The PDK used here is ASAP7 with modified .lib files: the timing, capacitance and power values were changed, while the .lef, .gds and wire RC files are unchanged. All results below are for the modified .lib, and differ from what the original PDK gives.

**src/rtl/request_manager.sv**
```systemverilog
// request_manager
//   Call-request front end for the 4-storey car. Latches car and hall buttons
//   on their rising edge, clears every call at the floor being served while the
//   door is open, and reports the pending-call vector plus SCAN direction needs
//   to state_control.
// Ports
//   clk, rst_n          clock, asynchronous active-low reset
//   switch              master switch, 0 = out of service (flush all calls)
//   car_btn             in-car buttons, bit i = floor i+1
//   hall_up / hall_dn   hall buttons (up: floors 1..N-1, down: floors 2..N)
//   position            one-hot car floor
//   ud_mode             00 idle, 01 up, 10 down
//   opendoor            door-open command
//   allReq_reg          pending calls per floor
//   up_need / down_need serviceable call above / below the car
//   car_lamp / up_lamp / dn_lamp   request flop mirrors
module request_manager #(
  parameter int N_FLOORS = 4
) (
  input  logic                clk,
  input  logic                rst_n,
  input  logic                switch,
  input  logic [N_FLOORS-1:0] car_btn,
  input  logic [N_FLOORS-2:0] hall_up,
  input  logic [N_FLOORS-2:0] hall_dn,
  input  logic [N_FLOORS-1:0] position,
  input  logic [1:0]          ud_mode,
  input  logic                opendoor,
  output logic [N_FLOORS-1:0] allReq_reg,
  output logic                up_need,
  output logic                down_need,
  output logic [N_FLOORS-1:0] car_lamp,
  output logic [N_FLOORS-2:0] up_lamp,
  output logic [N_FLOORS-2:0] dn_lamp
);

  // Hall-up flops cover floors 1..N-1 and hall-down floors 2..N, so the
  // "no up call at top / no down call at bottom" bits simply do not exist.
  logic [N_FLOORS-1:0] car_req, car_q;
  logic [N_FLOORS-2:0] up_req, up_q;
  logic [N_FLOORS-2:0] dn_req, dn_q;

  logic [N_FLOORS-1:0] car_set;
  logic [N_FLOORS-2:0] up_set, dn_set;
  logic [N_FLOORS-1:0] clr;
  logic [N_FLOORS-1:0] all_req;
  logic [N_FLOORS-1:0] above_mask, below_mask;
  logic                pos_ok, above, below;

  assign car_set = car_btn & ~car_q;
  assign up_set  = hall_up & ~up_q;
  assign dn_set  = hall_dn & ~dn_q;

  // A garbled position (none or several bits) must not clear anything and
  // must not steer the car.
  assign pos_ok = (position != '0) &&
                  ((position & (position - N_FLOORS'(1))) == '0);

  assign clr = (switch && opendoor && pos_ok) ? position : '0;

  // History flops track the buttons even when out of service, so a button
  // held across switch-on does not look like a fresh press.
  always_ff @(posedge clk or negedge rst_n) begin
    if (!rst_n) begin
      car_q <= '0;
      up_q  <= '0;
      dn_q  <= '0;
    end else begin
      car_q <= car_btn;
      up_q  <= hall_up;
      dn_q  <= hall_dn;
    end
  end

  // Clear beats set at the served floor: a press with the door open there is
  // already being served.
  always_ff @(posedge clk or negedge rst_n) begin
    if (!rst_n) begin
      car_req <= '0;
      up_req  <= '0;
      dn_req  <= '0;
    end else if (!switch) begin
      car_req <= '0;
      up_req  <= '0;
      dn_req  <= '0;
    end else begin
      car_req <= (car_req | car_set) & ~clr;
      up_req  <= (up_req  | up_set)  & ~clr[N_FLOORS-2:0];
      dn_req  <= (dn_req  | dn_set)  & ~clr[N_FLOORS-1:1];
    end
  end

  assign all_req = car_req | {1'b0, up_req} | {dn_req, 1'b0};

  // above_mask[i] = some position bit below i (car is under floor i);
  // below_mask[i] = some position bit above i.
  always_comb begin
    logic acc_lo, acc_hi;
    above_mask = '0;
    below_mask = '0;
    acc_lo = 1'b0;
    acc_hi = 1'b0;
    for (int i = 0; i < N_FLOORS; i++) begin
      above_mask[i] = acc_lo;
      acc_lo = acc_lo | position[i];
    end
    for (int i = N_FLOORS - 1; i >= 0; i--) begin
      below_mask[i] = acc_hi;
      acc_hi = acc_hi | position[i];
    end
  end

  assign above = pos_ok && ((all_req & above_mask) != '0);
  assign below = pos_ok && ((all_req & below_mask) != '0);

  // SCAN hold: while descending with work still below, hide calls above so
  // the car does not reverse mid-sweep.
  always_comb begin
    if (ud_mode == 2'b10 && below) begin
      up_need   = 1'b0;
      down_need = 1'b1;
    end else begin
      up_need   = above;
      down_need = below;
    end
  end

  assign allReq_reg = all_req;
  assign car_lamp   = car_req;
  assign up_lamp    = up_req;
  assign dn_lamp    = dn_req;

endmodule

```
**config.mk**
```make
export PLATFORM = asap7
export DESIGN_NAME = request_manager
export DESIGN_NICKNAME = d
export VERILOG_FILES = /design/src/rtl/request_manager.sv
export SDC_FILE = /design/constraint.sdc
export NUM_CORES = 1
export LEC_CHECK = 0
export ABC_AREA = 1
export BUFFER_PORTS_ARGS = -buffer_cell BUFx2_ASAP7_75t_R
export CAP_MARGIN = 15
export CORE_ASPECT_RATIO = 1.4
export CORE_MARGIN = 2
export CORE_UTILIZATION = 45
export CORNER = WC
export DETAILED_ROUTE_END_ITERATION = 16
export GPL_TIMING_DRIVEN = 0
export PLACE_DENSITY = 0.72
export RECOVER_POWER = 25
export SLEW_MARGIN = 20
export SYNTH_ARGS = -nofsm -noshare
export SYNTH_HDL_FRONTEND = slang
export SYNTH_SLANG_ARGS = --single-unit
export WC_NLDM_LIB_FILES = /design/modified/asap7sc7p5t_AO_RVT_SS_nldm_211120.lib /design/modified/asap7sc7p5t_INVBUF_RVT_SS_nldm_220122.lib /design/modified/asap7sc7p5t_OA_RVT_SS_nldm_211120.lib /design/modified/asap7sc7p5t_SIMPLE_RVT_SS_nldm_211120.lib /design/modified/asap7sc7p5t_SEQ_RVT_SS_nldm_220123.lib
```
**constraint.sdc**
```tcl
# times in ps, capacitances in fF
create_clock -name clk -period 400 [get_ports clk]
set_clock_uncertainty 15 [all_clocks]
set_input_delay 120 -clock clk [delete_from_list [all_inputs] [get_ports clk]]
set_output_delay 120 -clock clk [all_outputs]
set_load 3 [all_outputs]
```
**asap7_excerpts/config.mk**
```make
# Excerpt of asap7/config.mk
# A value set with ?= is a default, which the design's own settings replace.
export DONT_USE_CELLS          = *x1p*_ASAP7* *xp*_ASAP7*
export DONT_USE_CELLS          += SDF* ICG*
export PLACE_DENSITY ?= 0.60
export MIN_ROUTING_LAYER       ?= M2
export MIN_CLK_ROUTING_LAYER   ?= M4
export MAX_ROUTING_LAYER       ?= M7
```
**asap7_excerpts/tech.lef**
```lef
# Excerpt of asap7/lef/asap7_tech_1x_201209.lef
LAYER M2
  TYPE ROUTING ;
  DIRECTION HORIZONTAL ;
  WIDTH 0.018 ;
  PITCH 0.045 0.036 ;
END M2
LAYER M3
  TYPE ROUTING ;
  DIRECTION VERTICAL ;
  PITCH 0.036 ;
  WIDTH 0.018 ;
END M3
LAYER M4
  TYPE ROUTING ;
  DIRECTION HORIZONTAL ;
  PITCH 0.048 ;
  WIDTH 0.024 ;
END M4
LAYER M5
  TYPE ROUTING ;
  DIRECTION VERTICAL ;
  PITCH 0.048 ;
  WIDTH 0.024 ;
END M5
LAYER M6
  TYPE ROUTING ;
  DIRECTION HORIZONTAL ;
  PITCH 0.064 ;
  WIDTH 0.032 ;
END M6
LAYER M7
  TYPE ROUTING ;
  DIRECTION VERTICAL ;
  PITCH 0.064 ;
  WIDTH 0.032 ;
  TYPE ROUTING ;
  DIRECTION VERTICAL ;
END M7
# Excerpt of asap7/lef/asap7sc7p5t_28_R_1x_220121a.lef
SITE asap7sc7p5t
  CLASS CORE ;
  SIZE 0.054 BY 0.270 ;
END asap7sc7p5t
```
**asap7_excerpts/setRC.tcl**
```tcl
# Excerpt of asap7/setRC.tcl
# kohm/um and fF/um, for estimates until the routed wires are extracted.
set_layer_rc -layer M2 -resistance 4.62311E-02 -capacitance 1.84542E-01
set_layer_rc -layer M3 -resistance 3.63251E-02 -capacitance 1.53955E-01
set_layer_rc -layer M4 -resistance 2.03083E-02 -capacitance 1.89434E-01
set_layer_rc -layer M5 -resistance 1.93005E-02 -capacitance 1.71593E-01
set_layer_rc -layer M6 -resistance 1.18619E-02 -capacitance 1.76146E-01
set_layer_rc -layer M7 -resistance 1.25311E-02 -capacitance 1.47030E-01
set_wire_rc -signal -resistance 3.23151E-02 -capacitance 1.73323E-01
set_wire_rc -clock -resistance 5.13971E-02 -capacitance 1.44549E-01
```
**asap7_excerpts/modified/cells.lib**
```liberty
/* Modified .lib (not the original ASAP7 values) */
/* Excerpt of the modified library that the flow read. It holds, for a selection of cell families,
   the type with the most total area after synthesis (run 1). It also covers part of the worst setup
   path after synthesis (run 1). Some of that path's arcs have their delay table, with only the
   index points near the path's slews and loads. Of an arc's conditions, only those that set its
   delay on the path are kept. Further tables are examples, with their first few index points only.
   All files have the units and conditions of the first. Other cells, attributes and tables are
   omitted. */
/* /design/modified/asap7sc7p5t_AO_RVT_SS_nldm_211120.lib (modified) */
library (asap7sc7p5t_AO_RVT_SS_nldm_211120) {
  delay_model : table_lookup;
  capacitive_load_unit (1,ff);
  leakage_power_unit : "1pW";
  time_unit : "1ps";
  voltage_unit : "1V";
  input_threshold_pct_fall : 50;
  input_threshold_pct_rise : 50;
  nom_voltage : 0.63;
  output_threshold_pct_fall : 50;
  output_threshold_pct_rise : 50;
  slew_lower_threshold_pct_fall : 10;
  slew_lower_threshold_pct_rise : 10;
  slew_upper_threshold_pct_fall : 90;
  slew_upper_threshold_pct_rise : 90;
  lu_table_template (delay_template_7x7_x1) {
    variable_1 : input_net_transition;
    variable_2 : total_output_net_capacitance;
  }
  power_lut_template (power_template_7x7_x1) {
    variable_1 : input_transition_time;
    variable_2 : total_output_net_capacitance;
  }
  cell (AO21x1_ASAP7_75t_R) {
    area : 0.08748;
    pin (Y) {
      direction : output;
      function : "(A1 * A2) + (B)";
      timing () {
        related_pin : "A1";
        timing_sense : positive_unate;
        timing_type : combinational;
        cell_fall (delay_template_7x7_x1) {
          index_1 ("10, 20");
          index_2 ("1.44, 2.88, 5.76");
          values ( \
            "27.5035, 33.5946, 44.7922", \
            "29.6958, 35.8101, 46.9732" \
          );
        }
      }
      timing () {
        related_pin : "B";
        timing_sense : positive_unate;
        timing_type : combinational;
        when : "(!A1 * A2)";
        cell_fall (delay_template_7x7_x1) {
          index_1 ("10, 20");
          index_2 ("0.72, 1.44");
          values ( \
            "25.0685, 28.6271", \
            "26.8735, 30.441" \
          );
        }
      }
    }
    pin (A1) {
      direction : input;
      capacitance : 0.529941;
      rise_capacitance : 0.529941;
      fall_capacitance : 0.522272;
    }
    pin (A2) {
      direction : input;
      capacitance : 0.5441;
      rise_capacitance : 0.543854;
      fall_capacitance : 0.5441;
    }
    pin (B) {
      direction : input;
      capacitance : 0.545015;
      rise_capacitance : 0.541101;
      fall_capacitance : 0.545015;
    }
  }
  cell (AOI211x1_ASAP7_75t_R) {
    area : 0.17496;
    leakage_power () {
      value : 2195.77;
    }
    pin (Y) {
      direction : output;
      function : "(!A1 * !B * !C) + (!A2 * !B * !C)";
      internal_power () {
        related_pin : "C";
        when : "(!A1 * !A2 * !B)";
        rise_power (power_template_7x7_x1) {
          index_1 ("5, 10");
          index_2 ("0.72, 1.44");
          values ( \
            "0.176002, 0.177887", \
            "0.172337, 0.174441" \
          );
        }
      }
    }
    pin (A1) {
      direction : input;
      capacitance : 0.783553;
      rise_capacitance : 0.780878;
      fall_capacitance : 0.783553;
    }
    pin (A2) {
      direction : input;
      capacitance : 0.868148;
      rise_capacitance : 0.858362;
      fall_capacitance : 0.868148;
    }
    pin (B) {
      direction : input;
      capacitance : 0.844719;
      rise_capacitance : 0.835723;
      fall_capacitance : 0.844719;
    }
    pin (C) {
      direction : input;
      capacitance : 0.931541;
      rise_capacitance : 0.931541;
      fall_capacitance : 0.928605;
    }
  }
}
/* /design/modified/asap7sc7p5t_INVBUF_RVT_SS_nldm_220122.lib (modified) */
library (asap7sc7p5t_INVBUF_RVT_SS_nldm_211120) {
  lu_table_template (delay_template_7x7_x1) {
    variable_1 : input_net_transition;
    variable_2 : total_output_net_capacitance;
  }
  power_lut_template (power_template_7x7_x1) {
    variable_1 : input_transition_time;
    variable_2 : total_output_net_capacitance;
  }
  cell (BUFx6f_ASAP7_75t_R) {
    area : 0.1458;
    leakage_power () {
      value : 8090.53;
    }
    pin (Y) {
      direction : output;
      function : "A";
      timing () {
        related_pin : "A";
        timing_sense : positive_unate;
        timing_type : combinational;
        cell_fall (delay_template_7x7_x1) {
          index_1 ("5, 10, 20");
          index_2 ("2.88, 5.76");
          values ( \
            "30.9338, 35.3979", \
            "33.4291, 37.8089", \
            "38.0268, 42.4941" \
          );
        }
      }
    }
    pin (A) {
      direction : input;
      capacitance : 1.05209;
      rise_capacitance : 1.05209;
      fall_capacitance : 1.05094;
    }
  }
  cell (INVx1_ASAP7_75t_R) {
    area : 0.04374;
    leakage_power () {
      value : 968.806;
    }
    pin (Y) {
      direction : output;
      function : "!A";
      timing () {
        related_pin : "A";
        timing_sense : negative_unate;
        timing_type : combinational;
        cell_rise (delay_template_7x7_x1) {
          index_1 ("5, 10, 20");
          index_2 ("0.72, 1.44");
          values ( \
            "12.122, 17.8404", \
            "14.2807, 20.0386", \
            "18.5562, 24.4351" \
          );
        }
      }
      internal_power () {
        related_pin : "A";
        rise_power (power_template_7x7_x1) {
          index_1 ("5, 10");
          index_2 ("0.72, 1.44");
          values ( \
            "0.0834142, 0.0847019", \
            "0.0810297, 0.0828652" \
          );
        }
      }
    }
    pin (A) {
      direction : input;
      capacitance : 0.578766;
      rise_capacitance : 0.578766;
      fall_capacitance : 0.578112;
    }
  }
}
/* /design/modified/asap7sc7p5t_OA_RVT_SS_nldm_211120.lib (modified) */
library (asap7sc7p5t_OA_RVT_SS_nldm_211120) {
  lu_table_template (delay_template_7x7_x1) {
    variable_1 : input_net_transition;
    variable_2 : total_output_net_capacitance;
  }
  cell (OAI21x1_ASAP7_75t_R) {
    area : 0.11664;
    leakage_power () {
      value : 1470.09;
    }
    pin (Y) {
      direction : output;
      function : "(!A1 * !A2) + (!B)";
      timing () {
        related_pin : "A1";
        timing_sense : negative_unate;
        timing_type : combinational;
        cell_rise (delay_template_7x7_x1) {
          index_1 ("5, 10, 20");
          index_2 ("0.72, 1.44");
          values ( \
            "15.2632, 19.9862", \
            "16.6881, 21.3887", \
            "19.7439, 24.4562" \
          );
        }
      }
    }
    pin (A1) {
      direction : input;
      capacitance : 1.17219;
      rise_capacitance : 1.17219;
      fall_capacitance : 1.16107;
    }
    pin (A2) {
      direction : input;
      capacitance : 0.996778;
      rise_capacitance : 0.996778;
      fall_capacitance : 0.994649;
    }
    pin (B) {
      direction : input;
      capacitance : 1.33102;
      rise_capacitance : 1.32997;
      fall_capacitance : 1.33102;
    }
  }
}
/* /design/modified/asap7sc7p5t_SIMPLE_RVT_SS_nldm_211120.lib (modified) */
library (asap7sc7p5t_SIMPLE_RVT_SS_nldm_211120) {
  lu_table_template (delay_template_7x7_x1) {
    variable_1 : input_net_transition;
    variable_2 : total_output_net_capacitance;
  }
  cell (AND2x2_ASAP7_75t_R) {
    area : 0.08748;
    leakage_power () {
      value : 2032.61;
    }
    pin (Y) {
      direction : output;
      function : "(A * B)";
      timing () {
        related_pin : "B";
        timing_sense : positive_unate;
        timing_type : combinational;
        cell_fall (delay_template_7x7_x1) {
          index_1 ("5, 10, 20");
          index_2 ("1.44, 2.88, 5.76");
          values ( \
            "19.6511, 22.903, 28.3695", \
            "20.792, 24.0373, 29.5297", \
            "23.2589, 26.5025, 32.0075" \
          );
        }
      }
    }
    pin (A) {
      direction : input;
      capacitance : 0.519095;
      rise_capacitance : 0.519095;
      fall_capacitance : 0.507099;
    }
    pin (B) {
      direction : input;
      capacitance : 0.56885;
      rise_capacitance : 0.56827;
      fall_capacitance : 0.56885;
    }
  }
  cell (NAND2x1_ASAP7_75t_R) {
    area : 0.08748;
    leakage_power () {
      value : 1050.5;
    }
    pin (Y) {
      direction : output;
      function : "(!A) + (!B)";
      timing () {
        related_pin : "A";
        timing_sense : negative_unate;
        timing_type : combinational;
        cell_rise (delay_template_7x7_x1) {
          index_1 ("5, 10, 20");
          index_2 ("0.72, 1.44");
          values ( \
            "13.5866, 17.8947", \
            "15.079, 19.4241", \
            "18.29, 22.6087" \
          );
        }
      }
    }
    pin (A) {
      direction : input;
      capacitance : 0.906401;
      rise_capacitance : 0.906401;
      fall_capacitance : 0.874572;
    }
    pin (B) {
      direction : input;
      capacitance : 0.905955;
      rise_capacitance : 0.905865;
      fall_capacitance : 0.905955;
    }
  }
  cell (OR2x2_ASAP7_75t_R) {
    area : 0.08748;
    leakage_power () {
      value : 2156.09;
    }
    pin (Y) {
      direction : output;
      function : "(A) + (B)";
      timing () {
        related_pin : "A";
        timing_sense : positive_unate;
        timing_type : combinational;
        cell_fall (delay_template_7x7_x1) {
          index_1 ("10, 20, 40");
          index_2 ("1.44, 2.88");
          values ( \
            "26.1719, 29.8917", \
            "27.9824, 31.7009", \
            "31.4412, 35.1361" \
          );
        }
      }
    }
    pin (A) {
      direction : input;
      capacitance : 0.614944;
      rise_capacitance : 0.604036;
      fall_capacitance : 0.614944;
    }
    pin (B) {
      direction : input;
      capacitance : 0.632867;
      rise_capacitance : 0.632867;
      fall_capacitance : 0.63156;
    }
  }
  cell (TIEHIx1_ASAP7_75t_R) {
    area : 0.04374;
    leakage_power () {
      value : 1.47836;
    }
    pin (H) {
      direction : output;
      function : "1";
    }
  }
  cell (XNOR2x2_ASAP7_75t_R) {
    area : 0.16038;
    leakage_power () {
      value : 5247.94;
    }
    pin (Y) {
      direction : output;
      function : "(A * B) + (!A * !B)";
      timing () {
        related_pin : "A";
        timing_sense : positive_unate;
        timing_type : combinational;
        when : "B";
        cell_rise (delay_template_7x7_x1) {
          index_1 ("5, 10, 20");
          index_2 ("1.44, 2.88");
          values ( \
            "24.8139, 29.3934", \
            "25.8437, 30.4248", \
            "27.8734, 32.446" \
          );
        }
      }
    }
    pin (A) {
      direction : input;
      capacitance : 0.911213;
      rise_capacitance : 0.910391;
      fall_capacitance : 0.911213;
    }
    pin (B) {
      direction : input;
      capacitance : 0.867379;
      rise_capacitance : 0.867379;
      fall_capacitance : 0.781384;
    }
  }
}
/* /design/modified/asap7sc7p5t_SEQ_RVT_SS_nldm_220123.lib (modified) */
library (asap7sc7p5t_SEQ_RVT_SS_nldm_220123) {
  lu_table_template (delay_template_7x7) {
    variable_1 : input_net_transition;
    variable_2 : total_output_net_capacitance;
  }
  power_lut_template (passive_power_template_7x1) {
    variable_1 : input_transition_time;
  }
  cell (DFFASRHQNx1_ASAP7_75t_R) {
    area : 0.37908;
    leakage_power () {
      value : 6407.02;
    }
    pin (QN) {
      direction : output;
      function : "IQN";
      timing () {
        related_pin : "CLK";
        timing_sense : non_unate;
        timing_type : rising_edge;
        cell_rise (delay_template_7x7) {
          index_1 ("5, 10, 20");
          index_2 ("0.72, 1.44");
          values ( \
            "66.3618, 73.5169", \
            "67.9827, 75.1508", \
            "71.2548, 78.4297" \
          );
        }
      }
    }
    pin (CLK) {
      direction : input;
      capacitance : 0.529458;
      rise_capacitance : 0.529458;
      fall_capacitance : 0.528743;
      internal_power () {
        when : "(!D * !RESETN * !SETN * !QN)";
        rise_power (passive_power_template_7x1) {
          index_1 ("5, 10, 20");
          values ( \
            "0.154956, 0.153808, 0.15199" \
          );
        }
      }
    }
    pin (D) {
      direction : input;
      capacitance : 0.643929;
      rise_capacitance : 0.643929;
      fall_capacitance : 0.636465;
    }
    pin (RESETN) {
      direction : input;
      capacitance : 0.858911;
      rise_capacitance : 0.858911;
      fall_capacitance : 0.855301;
    }
    pin (SETN) {
      direction : input;
      capacitance : 1.25222;
      rise_capacitance : 1.25222;
      fall_capacitance : 1.2516;
    }
    ff (IQN,IQNN) {
      clear : "!SETN";
      clocked_on : "CLK";
      next_state : "!D";
      preset : "!RESETN";
    }
  }
}
```
(results with the modified .lib)
; ---- Yosys cells after proc, flatten, opt, wreduce, memory -nomap -nowiden
; Index checks and enable logic that the tools add are counted.
[totals]
ff_bits = 20
input_bits = 20
output_inout_bits = 16
elab_cells = 48
[op_classes]
add_sub_neg = 1
eq_ne = 1
n_mux = 6
n_bitwise = 24
n_reduce_logical = 10
[op_table]
columns = cell, n
row1 = bitwise AND 4 bit, 4
row2 = bitwise AND 3 bit, 4
row3 = NOT 3 bit, 4
row4 = nonzero test 4 bit, 3
row5 = two-way mux 4 bit, 2
row6 = NOT 4 bit, 2
row7 = OR 4 bit, 2
row8 = logical AND 1 bit, 6
row9 = two-way mux 3 bit, 2
row10 = OR 3 bit, 2
row11 = bitwise AND 4 x 3 -> 4 bit, 1
row12 = logical NOT 4 bit, 1
row13 = OR 1 bit, 4
row14 = OR 4 x 3 -> 4 bit, 1
row15 = "subtractor 4 x 1 -> 4 bit, second input constant", 1
row16 = "== test 2 bit, second input constant", 1
row17 = two-way mux 1 bit, 2

; ---- Depth between registers and ports, before layout
; Gate-level depths: netlist (run 1).
[depth]
depth_word = 9
ltp_mapped = 6
mapped_depth_nobuf = 5

; ---- Least setup slack after synthesis (run 1)
; OpenSTA, ideal clock, no wires.
[synth_timing]
path_type = input to output
from = in position[2]
to = out down_need
arrival_time_ps = 260.3
required_ps = 265.0
slack_ps = 4.7
stages = 5
n_path_buf = 1
path_cell_list = BUFx6f OR2x2 AO21x1 AO21x1 AND2x2
[synth_between]
elab_chain_len = 7
elab_cells_between_ends = 12
cone_classes = 1 x add/sub / 1 x mux / 4 x bitwise / 6 x reduce/logical
[synth_lines]
columns = item, line_no
row1 = from (decl), 26  ; input logic [N_FLOORS-1:0] position,
row2 = subtractor 4 x 1 -> 4 bit / OR 1 bit (equally long branches), "57, 109"
row3 = bitwise AND 4 bit / OR 1 bit (equally long branches), "57, 109"
row4 = logical NOT 4 bit / bitwise AND 4 x 3 -> 4 bit (equally long branches), "57, 114"
row5 = logical AND 1 bit / nonzero test 4 bit (equally long branches), "56, 114"
row6 = logical AND 1 bit (*), 114  ; assign below = pos_ok && ((all_req & below_mask) != '0);
row7 = logical AND 1 bit, 119  ; if (ud_mode == 2'b10 && below) begin
row8 = two-way mux 1 bit (*), 119
row9 = to (decl), 31  ; output logic down_need,
; Mark *: on every way between the ends. The rest lies on a longest branch, timed or not.

; ---- Worst setup path after layout (run 1)
[layout_timing]
from = reg dn_req[1] (netlist: dn_lamp[1])
to = out down_need
[layout_between]
elab_chain_len = 6
[layout_lines]
columns = item, line_no
row1 = from (decl), 41  ; logic [N_FLOORS-2:0] dn_req, dn_q;
row2 = from (signal assigned), 89  ; dn_req <= (dn_req | dn_set) & ~clr[N_FLOORS-1:1];
row3 = OR 4 bit (*), 93  ; assign all_req = car_req | {1'b0, up_req} | {dn_req, 1'b0};
row4 = bitwise AND 4 x 3 -> 4 bit (*), 114
row5 = nonzero test 4 bit (*), 114
row6 = logical AND 1 bit (*), 114
row7 = logical AND 1 bit, 119
row8 = two-way mux 1 bit (*), 119
; Marks and branches as above.

; ---- The excerpt's cells in the synthesized netlist (run 1)
[synth_cell_usage]
columns = cell, n, total_area_um2
row1 = DFFASRHQNx1, 20, 7.582
row2 = AOI211x1, 11, 1.925
row3 = INVx1, 14, 0.612
row4 = BUFx6f, 4, 0.583
row5 = AND2x2, 6, 0.525
row6 = NAND2x1, 6, 0.525
row7 = XNOR2x2, 2, 0.321
row8 = AO21x1, 2, 0.175
row9 = OR2x2, 2, 0.175
row10 = OAI21x1, 1, 0.117
row11 = TIEHIx1, 1, 0.044
row12 = types not in the excerpt (3), 17, 1.954
row13 = all cells, 86, 14.536

; ---- Slew, load and delay along the worst setup path after synthesis (run 1)
; OpenSTA, ideal clock, no wires.
[synth_path_start]
path_type = input to output
input_arrival_ps = 120.0
[synth_path_arcs]
columns = cell, pins, edge_in_out, input_transition_ps, fanout, output_load_fF, cell_delay_ps, out_arrival_ps
row1 = BUFx6f, A to Y, fall to fall, 0.0, 6, 5.19, 32.1, 152.1
row2 = OR2x2, A to Y, fall to fall, 21.2, 2, 1.63, 28.7, 180.8
row3 = AO21x1, B to Y, fall to fall, 13.2, 1, 0.52, 24.7, 205.4
row4 = AO21x1, A1 to Y, fall to fall, 10.9, 2, 1.63, 28.5, 233.9
row5 = AND2x2, B to Y, fall to fall, 18.4, 1, 3.00, 26.3, 260.3
[synth_path_end]
arrival_time_ps = 260.3
required_ps = 265.0
slack_ps = 4.7

(results with the modified .lib)
==> results of run 1 <==
==> area by class of cell <==
class / count / area share, %
Buffer: 4 / 2.69
Clock buffer: 4 / 1.95
Inverter: 14 / 3.70
Tie cell: 20 / 4.04
Sequential cell: 20 / 35.0
Multi-Input combinational cell: 47 / 26.7
Tap cell: 48 / 6.46
Timing Repair Buffer: 43 / 19.4
==> kinds of logic (layout without fill, tap and decap cells) <==
kind of cell | count (synthesis) | count (layout) | synth area share, %
compound gates | 28 | 28 | 26.5
xor+xnor | 2 | 2 | 2.21
buf+inv | 18 | 65 | 8.22
flops | 20 | 20 | 52.2
other cells | 1 | 20 | 0.301
simple gates | 17 | 17 | 10.6
==> stage by stage <==
stage	power [mW]	TNS, ps	instances
after floorplan	0.0477	0	105
after global placement	0.0563	-102	185
after detailed placement	0.0567	-104	185
after CTS	0.0906	-586	196
after global routing	0.0963	-761	200
final	0.0920	-533	200
==> flip-flops by register name, summed over array words and instances, names as in the netlist <==
| name | cells |
|---|---|
| dn_q | 3 |
| up_lamp | 3 |
| car_q | 4 |
| up_q | 3 |
| dn_lamp | 3 |
| car_lamp | 4 |
==> routing by layer <==
layer | track usage (%) | vias up | share of wire (%)
M6 | 0 | 0 | 0
M4 | 1.82 | 21 | 7.7
M1 | - | 391 | -
M7 | 0 | - | 0
M3 | 7.84 | 47 | 46
M2 | 8.34 | 515 | 38
M5 | 2.25 | 0 | 8.1
==> power groups by stage <==
stage               clock network (mW)  registers, mW  logic, mW
global route                    0.0309         0.0291     0.0362
finish                          0.0287         0.0289     0.0344
floorplan                            0         0.0293     0.0184
global placement                     0         0.0294     0.0269
detailed placement                   0         0.0296     0.0271
CTS                             0.0293         0.0288     0.0324
==> final timing paths <==
check | from | to | slack [ps] | cells after the start
max reg2reg | up_lamp[2]$_DFF_PN0_ | up_lamp[2]$_DFF_PN0_ | 112 | 6
min reg2reg | car_q[2]$_DFF_PN0_ | car_lamp[2]$_DFF_PN0_ | 57 | 2
max | dn_lamp[1]$_DFF_PN0_ | down_need | -74 | 5
min in group asynchronous | rst_n | car_q[3]$_DFF_PN0_ | 49 | 1
min | car_btn[0] | car_q[0]$_DFF_PN0_ | 12 | 1
max in group asynchronous | rst_n | car_lamp[2]$_DFF_PN0_ | 275 | 1
==> critical path, stage by stage, from the launching register on <==
cell,delay [ps]
DFFASRHQNx1,117
NAND2x2,29
AND2x2,23
AO21x1,21
AND2x2,22
BUFx6f,31
==> cell usage in the layout (no fill, tap or decap), drive strengths merged <==
cell,count
AND2,7
AND3,2
AO21,2
AOI21,14
AOI211,11
BUF,51
DFFASRHQN,20
INV,14
NAND2,6
OAI21,1
OR2,2
TIEHI,20
XNOR2,2
==> repair_timing <==
| action | CTS | global route |
|---|---|---|
| pin swaps | 7 | 3 |
| setup endpoints to repair | 16 | 16 |
| hold buffers | 0 | 0 |
| resized for setup | 38 | 12 |
| setup buffers | 7 | 5 |
==> results.txt, run 1 <==
status: finished, violations left
failing checks: negative setup slack
worst skew pair latency: 95 ps
total die area: 94.4 um2
H-tree depth: 1
fill count: 161
share of layout cells above drive strength 1: 47.4%
final wirelength: 298 um
required time of the critical path: 265 ps
commonest cells in the netlist: DFFASRHQNx1 (20), AOI21x1 (14), INVx1 (14)
Vias/cell: 4.87
clk sinks: 20
sw power: 0.0355 mW
Placement Cell Area: 19.1 um2
M3 wire length: 137 um
register bit total from synthesis: 20
area of the multi-input gates: 5.79 um2
power per cell area: 4250 mW/mm2
DRC viols: 0
top-count cell post-synth: DFFASRHQNx1
Initial DRT Pass Iterations: 2
sequential fraction of the synthesis area: 52.2%
Final Setup Violations: 16
final core utilization: 71.1%
Cells after Synth: 86
Yosys warning count: 1
DP Wirelength: 251 um
Rows: 24
CTS tree: built
n_diodes: 0
Peak VDD IR: 2.68 mV
internal power: 0.0562 mW
area grow syn2layout: 48.9%
GRT overflow: 0
Synth top area share: 52.2%
initial DRC count: 15
Ports: 36
Critical Path AT: 339 ps
CP Max Fanout: 3
number of global-route vias before repair: 1,032
initial core utilization: 47.7%
Leak: 325 nW
Core Box Area: 30.4 um2
Max Buffers Root-to-Sink: 2
height of the die: 10.7 um
post-synth cell types: 14
Clk pwr share: 31.2%
root buffer cell: BUFx2
sequential share of power: 31.4%
largest net degree at the start of global routing: 21
Clk pin slew, worst setup/hold paths: 79 ps
RSZ-0062 raised after global routing: true
Die W: 8.80 um
wl on M2: 112 um
Avg Inst Size Synth: 0.169 um2
Max Slew Vio Count: 0
Hold Violations, Final: 0
Period minus WS final: 474 ps
DR WL/cell: 1.49 um
first-pass GRT wire length: 500 um
Detail Route Antenna Nets: 0
Logic pwr share: 37.4%
CTS buffer count: 3
Final Cell Area: 21.7 um2
slew margin rel.: 36.1%
Hold Slack: 12.0 ps
GR Util All Layers: 4.13%
max cap viols: 0
Final #Nets: 173
Mapped Area: 14.5 um2
ys async rst share: 100%
leading area contributor after synthesis: DFFASRHQNx1
# port buffers: 32
CP startpoint kind: flop
main flop type after synthesis: DFFASRHQNx1
worst hold path class: primary input to flop
Critical Path Sink Type: output pin
Register Area: 7.58 um2
Final WS setup: -74.1 ps
Peak Freq: 2110 MHz
fin crit share: 119%
M4 wire length: 23 um
Place WS: -56.0 ps
Synth area leaders: DFFASRHQNx1 (52%), AOI211x1 (13%), AOI21x1 (11%)
via count of the routed design: 974
routability cong.: 0.497
worst slew pin tran: 204 ps
Crit Path Category: flop to output pin
sw frac: 38.6%
(Power assumes the default switching activity.)
==> run 2, diff against run 1 <==
--- a/config.mk
+++ b/config.mk
@@ -13,8 +13,7 @@
 export CORE_UTILIZATION = 45
 export CORNER = WC
 export DETAILED_ROUTE_END_ITERATION = 16
-export GPL_TIMING_DRIVEN = 0
-export PLACE_DENSITY = 0.72
+export PLACE_DENSITY = 0.81
 export RECOVER_POWER = 25
 export SLEW_MARGIN = 20
 export SYNTH_ARGS = -nofsm -noshare
(results with the modified .lib)
==> run 2 against run 1 <==
  * The run still ends with negative setup slack unresolved
  * Final area shrank 2.4%
  * Utilization shrank 1.7 points
  * Non-clock buffer count grew 3
  * Via count grew 4.5%
  * First-iteration DRC count grew 13%
  * Worst hold slack gained 1.7 ps
  * Combinational power shrank 3%
  * Critical path depth grew 1
  * Critical endpoint unchanged
  * Largest cell class unchanged
  * Largest power group unchanged
  * Highest routed layer unchanged
==> results.txt, run 2 (synthesized netlist as in run 1, its figures left out) <==
status: finished, violations left
failing checks: negative setup slack
worst slew pin tran: 207 ps
DRC viols: 0
fin cells: 202
routability cong.: 0.485
slowest CP cell: DFFASRHQNx1
Reg2Reg Launch Point: car_lamp[2]$_DFF_PN0_
total die area: 94.4 um2
CP Cell Sequence: AND2x2, INVx3, AO21x1, AO21x1, AND2x2, BUFx6f
Core Box Area: 30.4 um2
DR WL/cell: 1.54 um
worst setup path start: car_lamp[0]$_DFF_PN0_
number of global-route vias before repair: 1,052
Period minus WS final: 474 ps
clk sinks: 20
via count of the routed design: 1,018
Worst Reg2Reg Path Length in Cells: 6
Peak Freq: 2110 MHz
Die W: 8.80 um
required time of the critical path: 265 ps
slew margin rel.: 35.3%
Critical Path AT: 339 ps
CTS buffer count: 3
Peak VDD IR: 1.56 mV
area grow syn2layout: 45.3%
CTS tree: built
power per cell area: 3920 mW/mm2
sw frac: 42.0%
Detail Route Antenna Nets: 0
flop-to-flop setup slack: 112 ps
CP endpoint: down_need
critical path depth: 6
# port buffers: 35
GRT overflow: 0
largest net degree at the start of global routing: 21
DP Wirelength: 264 um
Clk pwr share: 24.8%
M4 wire length: 24 um
height of the die: 10.7 um
GR Util All Layers: 4.11%
CP startpoint kind: flop
Final Power: 0.0828 mW
reg-to-reg endpoint: car_lamp[2]$_DFF_PN0_
Final Cell Area: 21.1 um2
sw power: 0.0348 mW
share of layout cells above drive strength 1: 44.8%
worst hold path class: primary input to flop
root buffer cell: BUFx2
Rows: 24
n_diodes: 0
Critical Path Sink Type: output pin
commonest non-fill, non-tap cell in the layout: BUFx3
sequential share of power: 34.8%
wl on M2: 94 um
CP Max Fanout: 2
most frequent cells in the layout: BUFx3 (23), BUFx2 (22), DFFASRHQNx1 (20), TIEHIx1 (20), AOI21x1 (14)
Vias/cell: 5.04
initial DRC count: 17
Final WS setup: -74.4 ps
internal power: 0.0478 mW
Hold Violations, Final: 0
Final #Nets: 176
Clk pin slew, worst setup/hold paths: 75 ps
setup TNS: -497 ps
M3 wire length: 158 um
Final Setup Violations: 16
first-pass GRT wire length: 492 um
H-tree depth: 1
Ports: 36
Max Buffers Root-to-Sink: 2
final wirelength: 312 um
max cap viols: 0
Worst Path Buf+Inv: 2
Max Slew Vio Count: 0
initial core utilization: 47.7%
worst skew pair latency: 94 ps
placed insts: 193
Placement Cell Area: 19.5 um2
delay-heaviest family, CP: flip-flops
Crit Path Category: flop to output pin
Max stage delay on crit path: 91 ps
Initial DRT Pass Iterations: 2
RSZ-0062 raised after global routing: true
fin crit share: 119%
Leak: 293 nW
Logic pwr share: 40.4%
-- run 2: repair_timing --
item / 4_1_cts / 5_1_grt
pin swaps: 8 / 4
resized for setup: 33 / 5
endpoints found under the setup margin: 16 / 16
setup buffers: 5 / 1
hold buffers: 0 / 0
-- run 2: per-layer routing --
metal,part of all wire (%),track usage (%),vias to the layer above
M7,0,0,-
M3,51,8.98,52
M2,30,6.54,542
M1,-,-,396
M4,7.7,1.47,28
M5,11,3.01,0
M6,0,0,0
-- run 2: stage by stage --
stage / setup WS, ps / hold WS, ps / utilization, %
4_1_cts: -72.1 / 12.4 / 68.6
2_1_floorplan: 4.74 / 65.1 / -
5_1_grt: -84.3 / 7.19 / 69.4
3_3_place_gp: -47.4 / 66.2 / 64.1
3_5_place_dp: -50.8 / 68.6 / 64.1
6_report: -74.4 / 13.7 / 69.4
-- run 2: area by class of cell --
class,instances,area (um2)
Tie cell,20,0.875
Clock buffer,3,0.219
Timing Repair Buffer,50,4.56
Sequential cell,20,7.58
Fill cell,169,9.32
Multi-Input combinational cell,47,5.77
Tap cell,48,1.40
Inverter,14,0.714
-- run 2: power by group through the flow --
stage / Sequential [mW] / Clock, mW / Combinational, mW
after floorplan: 0.0293 / 0 / 0.0184
after global placement: 0.0294 / 0 / 0.0281
after detailed placement: 0.0295 / 0 / 0.0284
after CTS: 0.0288 / 0.0206 / 0.0328
after global routing: 0.0290 / 0.0218 / 0.0351
final: 0.0288 / 0.0205 / 0.0335
-- run 2: worst min path at each step --
stage | slack (ps) | endpoint | startpoint | depth (start not counted)
finish | 14 | car_q[3]$_DFF_PN0_ | car_btn[3] | 1
global route | 7 | car_q[2]$_DFF_PN0_ | car_btn[2] | 1
CTS | 12 | car_q[2]$_DFF_PN0_ | car_btn[2] | 1
detailed placement | 69 | car_lamp[0]$_DFF_PN0_ | car_q[0]$_DFF_PN0_ | 2
global placement | 66 | car_lamp[2]$_DFF_PN0_ | car_q[2]$_DFF_PN0_ | 2
floorplan | 65 | car_lamp[2]$_DFF_PN0_ | car_q[2]$_DFF_PN0_ | 2
==> run 3, diff against run 2 <==
--- a/config.mk
+++ b/config.mk
@@ -6,15 +6,17 @@
 export NUM_CORES = 1
 export LEC_CHECK = 0
 export ABC_AREA = 1
-export BUFFER_PORTS_ARGS = -buffer_cell BUFx2_ASAP7_75t_R
 export CAP_MARGIN = 15
 export CORE_ASPECT_RATIO = 1.4
 export CORE_MARGIN = 2
 export CORE_UTILIZATION = 45
 export CORNER = WC
+export CTS_CLUSTER_SIZE = 20
 export DETAILED_ROUTE_END_ITERATION = 16
-export PLACE_DENSITY = 0.81
+export DONT_BUFFER_PORTS = 1
+export PLACE_DENSITY = 0.71
 export RECOVER_POWER = 25
+export SKIP_LAST_GASP = 1
 export SLEW_MARGIN = 20
 export SYNTH_ARGS = -nofsm -noshare
 export SYNTH_HDL_FRONTEND = slang
(results with the modified .lib)
==> run 3 against run 2 <==
  * The run still ends with negative setup slack unresolved
  * Register-to-register slack improved by 25 ps
  * Power decreased by 9.0%
  * Global-route usage decreased by 0.083 points
  * Routed wire length decreased by 5.8%
  * First-iteration DRC count increased by 35%
  * Sequential share of layout area increased by 4.4 points
  * Largest cell class unchanged
  * Via count decreased by 13%
  * Sequential power about the same
  * Highest routed layer unchanged
  * Critical path depth decreased by 1
  * Final cell count decreased by 13%
  * Flip-flop and latch count unchanged
==> results.txt, run 3 (synthesized netlist as in run 1, its figures left out) <==
status: finished, violations left
failing checks: negative setup slack
Die W: 8.80 um
CP Max Fanout: 3
clk sinks: 20
Critical Path AT: 320 ps
CP startpoint kind: flop
Crit Path Category: flop to output pin
RSZ-0062 raised after global routing: true
Worst Hold Path EP: dn_lamp[1]$_DFF_PN0_
worst hold path class: primary input to flop
largest net degree at the start of global routing: 21
CTS tree: built
Initial DRT Pass Iterations: 2
reg-to-reg endpoint: car_lamp[2]$_DFF_PN0_
Worst Path Buf+Inv: 0
Period minus WS final: 455 ps
total die area: 94.4 um2
DR WL/cell: 1.67 um
# port buffers: 0
Core Box Area: 30.4 um2
final core utilization: 61.8%
M3 wire length: 144 um
initial core utilization: 47.7%
required time of the critical path: 265 ps
Critical Path Sink Type: output pin
Max stage delay on crit path: 112 ps
max cap viols: 0
Hold Violations, Final: 0
Final WS setup: -54.5 ps
wl on M2: 90 um
CTS buffer count: 3
Peak VDD IR: 1.62 mV
most frequent cells in the layout: DFFASRHQNx1 (20), TIEHIx1 (20), BUFx2 (18), AOI21x1 (14), AOI211x1 (11)
DP Wirelength: 247 um
Hold Slack: 1.61 ps
Clk pin slew, worst setup/hold paths: 73 ps
Vias/cell: 5.05
slew margin rel.: 36.0%
area grow syn2layout: 29.4%
number of global-route vias before repair: 953
Reg2Reg Launch Point: car_lamp[2]$_DFF_PN0_
Rows: 24
first-pass GRT wire length: 482 um
Peak Freq: 2200 MHz
via count of the routed design: 889
n_diodes: 0
DRC viols: 0
min-delay src: hall_dn[1]
Max Buffers Root-to-Sink: 2
delay-heaviest family, CP: flip-flops
GRT overflow: 0
Final #Nets: 150
flop-to-flop setup slack: 137 ps
Max Slew Vio Count: 0
worst slew pin tran: 205 ps
slowest CP cell: DFFASRHQNx1
Leak: 216 nW
CP most frequent cell: AOI21x1
worst setup path start: dn_lamp[2]$_DFF_PN0_
Hold Crit Depth: 2
Final Cell Area: 18.8 um2
fin crit share: 114%
Detail Route Antenna Nets: 0
Final Setup Violations: 11
H-tree depth: 1
setup TNS: -193 ps
Worst Reg2Reg Path Length in Cells: 4
GR Util All Layers: 4.03%
worst skew pair latency: 94 ps
power per cell area: 4010 mW/mm2
initial DRC count: 23
height of the die: 10.7 um
M4 wire length: 41 um
share of layout cells above drive strength 1: 38.3%
Ports: 36
final wirelength: 294 um
Placement Cell Area: 16.4 um2
CP Cell Sequence: NAND2x2, AOI21x1, AOI21x1, NAND2x1, AOI21x1
root buffer cell: BUFx2
routability cong.: 0.493
run 3: stage by stage:
| stage | setup WS (ps) | cells | power [mW] |
|---|---|---|---|
| after detailed placement | 35.4 | 152 | 0.0489 |
| after CTS | -57.9 | 172 | 0.0744 |
| final | -54.5 | 176 | 0.0754 |
| after global routing | -69.6 | 176 | 0.0786 |
| after global placement | 35.1 | 152 | 0.0486 |
| after floorplan | 4.74 | 105 | 0.0477 |
run 3: area by class of cell:
| class | instances | area [um2] |
|---|---|---|
| Inverter | 14 | 0.831 |
| Tap cell | 48 | 1.40 |
| Fill cell | 160 | 11.6 |
| Clock buffer | 3 | 0.219 |
| Multi-Input combinational cell | 47 | 5.85 |
| Timing Repair Buffer | 24 | 2.06 |
| Tie cell | 20 | 0.875 |
| Sequential cell | 20 | 7.58 |
run 3: how the worst max path moves through the flow:
stage | endpoint | slack, ps | cells after the start
2_1_floorplan | down_need | 5 | 5
3_3_place_gp | up_need | 35 | 5
3_5_place_dp | up_need | 35 | 5
4_1_cts | up_need | -58 | 5
5_1_grt | up_need | -70 | 5
6_report | up_need | -55 | 5
run 3: routing by layer:
layer	vias up	part of all wire (%)	track usage, %
M7	-	0	0
M6	0	0	0
M5	0	6.1	1.50
M4	20	14	2.86
M3	57	49	8.46
M2	468	31	6.81
M1	344	-	-
run 3: timing repair:
| item | CTS | global route |
|---|---|---|
| gates resized for setup | 11 | 12 |
| endpoints found under the setup margin | 6 | 13 |
| hold buffers | 15 | 0 |
| setup buffers | 2 | 6 |
| pin swaps | 5 | 1 |
| endpoints found under the hold margin | 40 | 0 |
run 3: power breakdown:
part	total, mW	switching (mW)	leakage (nW)	internal [mW]
Combinational	0.0262	0.0160	139	0.0101
Clock	0.0202	0.0147	4.05	0.00552
Sequential	0.0289	0.00198	73.1	0.0269
Total	0.0754	0.0327	216	0.0425
run 3: worst register-to-register path, stage delays in order, from the launching register on:
cell and delay (ps):
DFFASRHQNx1 96, BUFx3 46, INVx1 46, AOI21x1 23, AOI211x1 18
